**src/rtl/control_reg_driver.sv**
```systemverilog
// CPU-writable control register: level-mode bits latch write data, pulse-mode bits fire a
// shared PulseWidth-clock pulse. Define CTRLREG_READBACK_EN to enable acked reads of control_bus.
module control_reg_driver #(
    parameter int         NumOutputs = 8,
    parameter logic [7:0] PulseMask  = 8'h00,
    parameter int         PulseWidth = 1,
    parameter logic [7:0] InitValue  = 8'h00
) (
    input  logic       clock,
    input  logic       reset,
    input  logic       bus_wr,
    input  logic       bus_rd,
    input  logic [7:0] bus_wdata,
    output logic [7:0] bus_rdata,
    output logic       bus_ack,
    output logic [7:0] control_bus,
    output logic       control_0,
    output logic       control_1,
    output logic       control_2,
    output logic       control_3,
    output logic       control_4,
    output logic       control_5,
    output logic       control_6,
    output logic       control_7
);
    localparam logic [7:0] AM  = 8'((9'd1 << NumOutputs) - 9'd1);
    localparam logic [7:0] PM  = PulseMask & AM;
    localparam logic [7:0] LM  = ~PulseMask & AM;
    localparam logic [4:0] PW5 = 5'(PulseWidth);

    typedef enum logic {IDLE, PULSE} state_t;

    state_t     state_q, state_d;
    logic [4:0] cnt_q, cnt_d;
    logic [7:0] pset_q, pset_d;
    logic [7:0] level_q, level_d;
    logic       ack_q;
    logic       rd_acc;
    logic [7:0] new_pulse;
    logic       trig;

    assign new_pulse = bus_wdata & PM;
    assign trig      = bus_wr & (|new_pulse);

    always_comb begin
        state_d = state_q;
        cnt_d   = cnt_q;
        pset_d  = pset_q;
        level_d = bus_wr ? (bus_wdata & LM) : level_q;
        case (state_q)
            IDLE: begin
                if (trig) begin
                    state_d = PULSE;
                    cnt_d   = PW5;
                    pset_d  = new_pulse;
                end
            end
            PULSE: begin
                // A retrigger extends every active pulse bit so they all end together
                if (trig) begin
                    cnt_d  = PW5;
                    pset_d = pset_q | new_pulse;
                end else if (cnt_q <= 5'd1) begin
                    state_d = IDLE;
                    pset_d  = 8'h00;
                end else begin
                    cnt_d = cnt_q - 5'd1;
                end
            end
            default: begin
                state_d = IDLE;
                pset_d  = 8'h00;
            end
        endcase
    end

    always_ff @(posedge clock) begin
        if (reset) begin
            state_q <= IDLE;
            cnt_q   <= 5'd0;
            pset_q  <= 8'h00;
            level_q <= InitValue & LM;
            ack_q   <= 1'b0;
        end else begin
            state_q <= state_d;
            cnt_q   <= cnt_d;
            pset_q  <= pset_d;
            level_q <= level_d;
            ack_q   <= bus_wr | rd_acc;
        end
    end

    assign control_bus = level_q | pset_q;
    assign bus_ack     = ack_q;

`ifdef CTRLREG_READBACK_EN
    logic [7:0] rdata_q;

    // A read coinciding with a write is dropped; the write's ack covers both
    assign rd_acc = bus_rd & ~bus_wr;

    always_ff @(posedge clock) begin
        if (reset) rdata_q <= 8'h00;
        else       rdata_q <= rd_acc ? control_bus : 8'h00;
    end

    assign bus_rdata = rdata_q;
`else
    logic unused_rd;

    assign unused_rd = bus_rd;
    assign rd_acc    = 1'b0;
    assign bus_rdata = 8'h00;
`endif

    assign control_0 = control_bus[0];
    assign control_1 = control_bus[1];
    assign control_2 = control_bus[2];
    assign control_3 = control_bus[3];
    assign control_4 = control_bus[4];
    assign control_5 = control_bus[5];
    assign control_6 = control_bus[6];
    assign control_7 = control_bus[7];
endmodule

```
**config.mk**
```make
export PLATFORM = ihp-sg13g2
export DESIGN_NAME = control_reg_driver
export DESIGN_NICKNAME = d
export VERILOG_FILES = /design/src/rtl/control_reg_driver.sv
export SDC_FILE = /design/constraint.sdc
export NUM_CORES = 1
export LEC_CHECK = 0
export BUFFER_PORTS_ARGS = -buffer_cell sg13g2_buf_1
export CAP_MARGIN = 20
export CORE_AREA = 18 18 81 84
export DETAILED_ROUTE_END_ITERATION = 10
export DIE_AREA = 0 0 99 102
export GPL_TIMING_DRIVEN = 0
export PLACE_DENSITY = 0.42
export SKIP_CTS_REPAIR_TIMING = 1
export SYNTH_ARGS = -nofsm -noshare
export SYNTH_HDL_FRONTEND = slang
export SYNTH_SLANG_ARGS = --single-unit
```
**constraint.sdc**
```tcl
create_clock -name clock -period 0.8 [get_ports clock]
set_input_delay 0.04 -clock clock [delete_from_list [all_inputs] [get_ports clock]]
set_output_delay 0.04 -clock clock [all_outputs]
set_load 0.02 [all_outputs]
```
* After elaboration in Yosys (flattened, before gate mapping)
Index checks and enable logic that the tools add are counted.
** Word-level totals
- Register bits after elaboration :: 23
- Input bits :: 12
- Word-level logic and storage cells :: 19
** Cells by class
- $add $sub $neg :: 1
- $lt $le $gt $ge :: 1
- Equal/unequal tests :: 2
- Muxes and demuxes :: 6
- Bitwise logic cells :: 2
- Reduce and logical (&&, ||, !) cells :: 2
** Operators by type and width (count)
- two-way mux 8 bit :: 2
- two-way mux 5 bit :: 2
- bitwise OR 8 bit :: 1
- <= comparator 5 x 1 -> 1 bit (second input constant) :: 1
- subtractor 5 x 1 -> 5 bit (second input constant) :: 1
- AND reduction 2 bit :: 2
- != test 2 x 1 -> 1 bit (second input constant) :: 1
- != test 2 bit (second input constant) :: 1
- case mux 1 bit (2 select lines) :: 1
- two-way mux 1 bit :: 1
- NOT 1 bit :: 1

* Longest topological paths before layout
- Depth in word-level cells :: 3
- Depth in mapped cells :: 3
- Depth with buffers taken out :: 2

* Worst setup path before layout
No wires, ideal clock.
- Path kind :: reg2reg
- From :: register, netlist name level_q[6]
- To :: register level_q[6]
- Arrival :: 0.373 ns
- Required time :: 0.679 ns
- Path slack :: 0.307 ns
- Cell stages (with the launch flop) :: 3
- Path buffers :: 0
- Period minus slack after synthesis :: 0.493 ns
- Cells stage by stage :: dfrbpq_1 nand2b_1 a21oi_2
** RTL lines
- end signal: assignment :: line 82 : level_q <= InitValue & LM;
- end signal: assignment :: line 88 : level_q <= level_d;
- end: declaration :: line 36 : logic [7:0] level_q, level_d;

==> metrics.yaml <==
outcome: "finished clean"
drt_iter0_drc: 8
antennaDiodeCount: 0
cp.required_ns: 0.85
nets: 114
worst_setup_path_start_kind: "input pin"
vias: 373
final_core_util: 0.290
synth_mux_area_frac: 0
worst_pin_slew_ns: 0.174
netlist_area_sq_um: 813
timing_hold_violations_final: 0
power.leakage_nw: 177
ir_worst_vdd_mv: 6.03
startpoint: "bus_wr"
rsz0062_at_grt: "false"
synth_seq_area_share: 0.542
grt_pass1_wl_um: 2820
slew_viol_final: 0
post_drt_wl_per_cell_um: 18.7
holdCritStartpoint: "reset"
crit_type: "input pin to register"
clkLatencyLatePin_ns: 0.16
layout_commonest_cell: "buf_1"
reg2reg_from: "level_q[6]"
yosysTopAreaCell: "dfrbpq_1"
routed_wl_um: 1890
synth.area.top_cells: "dfrbpq_1 (54%), buf_1 (14%), nand2b_1 (8.9%)"
antenna_left: 0
start_util: 0.203
drv_fanout: 0
min_path_cells: 2
metal2_length_um: 1210
synthXorXnorAreaFrac: 0
arrival_ns: 0.66
cts_buffers: 3
final_cell_mix: "buf_1 (45), dfrbpq_1 (9), tiehi (9)"
clockBufferDepth: 2
design.die.area_sq_mm: 0.0101
grt_max_degree: 9
end_kind: "register"
finalClockSkew_ns: 0
crit_top_cell: "buf_1"
gp_congestion: 0.470
crit_slowest_cell: "buf_1"
die_w_um: 99
rows: 17
crit_fanout: 8
overflow: 0
yosys.area_share.simple: 0.172
via_per_inst: 3.69
synth_seq_cells: 9
netlist_instances: 53
dp_hpwl_um: 1610
ctsRootBufferMaster: "buf_2"
slew_headroom: 0.931
yosysWarnings: 1
portBuffers: 27
p_per_area_mw_per_mm2: 816
finalCriticalPeriod_ns: 0.611
setup_viol: 0
grt_pass1_vias: 399
synth_compound_gate_area_share: 0.0960
chipHeight_um: 102
cp_cell_sequence: "buf_1, buf_8, buf_1, nand2b_1, a21oi_2"
cts_tree: "done"
worstRegToRegCells: 2
core_area_sq_mm: 0.00401
clock_sinks: 9
synth_top_area_frac: 0.542
wl_metal3_um: 675
dr_wl_metal4_um: 0
area_growth_pct: 43.3
first_pass_iters: 4
fmax_ghz: 1.64
avgSynthCellArea_sq_um: 15.3
timing.final.ws_setup_ns: 0.189
timing.critical_path.slowest_cell_delay_ns: 0.16
nWellTaps: 0
pin_count: 37
min_path_type: "input pin to register"
antenna_found_initial: 0
htreeDepth: 1
fill_cells: 300
synth_comb_area_leader: "buffers and inverters"
post-place-ws_ns: -0.00506
cts.clk_slew.worst_paths_ns: 0.06
route.detailed.drc: 0
cap_violations: 0
holdWs_ns: 0.0269
fin_crit_sh: 0.763
layout-drive-gt1-share: 0.0495
grt_usage: 0.0284
yosysUniqueCellTypes: 10
cell usage after synthesis:
library cell,instances
buf_8,1
nor2b_1,1
nand2b_1,8
dfrbpq_1,9
tielo,1
a21oi_1,7
nand2_1,8
a21oi_2,1
tiehi,1
buf_1,16
worst max-delay path: cells and delay by family:
family	cells	cell delay, ns
AOI/OAI and AO/OA	1	0.05
buffers and inverters	3	0.44
and+or+nand+nor	1	0.12
layout make-up:
cell class	instances	area [sq um]	share of cell area
plain buffers	17	140	0.120
clock buffers	3	27.2	0.0234
clock inverters	1	5.44	0.00467
multi-input cells	25	218	0.187
flip-flops and latches	9	441	0.379
tie cells	17	123	0.106
repair buffers	29	210	0.181
routing by layer:
| metal | track usage | part of all wire | vias up |
|---|---|---|---|
| Metal1 | - | - | 236 |
| Metal2 | 0.0804 | 0.64 | 137 |
| Metal3 | 0.0375 | 0.36 | 0 |
| Metal4 | 0 | 0 | 0 |
| Metal5 | 0 | 0 | - |
state kept, by name (all words and copies together) (netlist names):
register and flops:
bus_ack 1, level_q 8
final timing paths:
check                                  end  slack (ns)
worst max-delay path            level_q[6]        0.19
worst min-delay path               bus_ack        0.03
worst max register to register  level_q[6]        0.33
worst min register to register  level_q[5]        0.32
power by group:
group          switching [W]  internal, W  total (W)
clock network      0.0000980    0.0000783   0.000176
registers         0.00000823     0.000631   0.000639
logic              0.0000823    0.0000526   0.000135
total               0.000189     0.000762   0.000950
through the flow:
step	power [W]	instance area [sq um]	setup TNS, ns	std cells
after floorplan	0.000735	922	0	68
after global placement	0.000782	1120	0	95
after detailed placement	0.000785	1130	-0.00506	97
after CTS	0.000960	1160	0	101
after global routing	0.000994	1160	0	101
final	0.000950	1160	0	101
cells by family (layout without fill, tap and decap cells):
logic type / Yosys count / in the layout
AO/OA/AOI/OAI: 8 / 8
buffers and inverters: 17 / 50
flip-flops: 9 / 9
other: 2 / 17
AND/OR/NAND/NOR: 17 / 17
(Power assumes the default switching activity.)
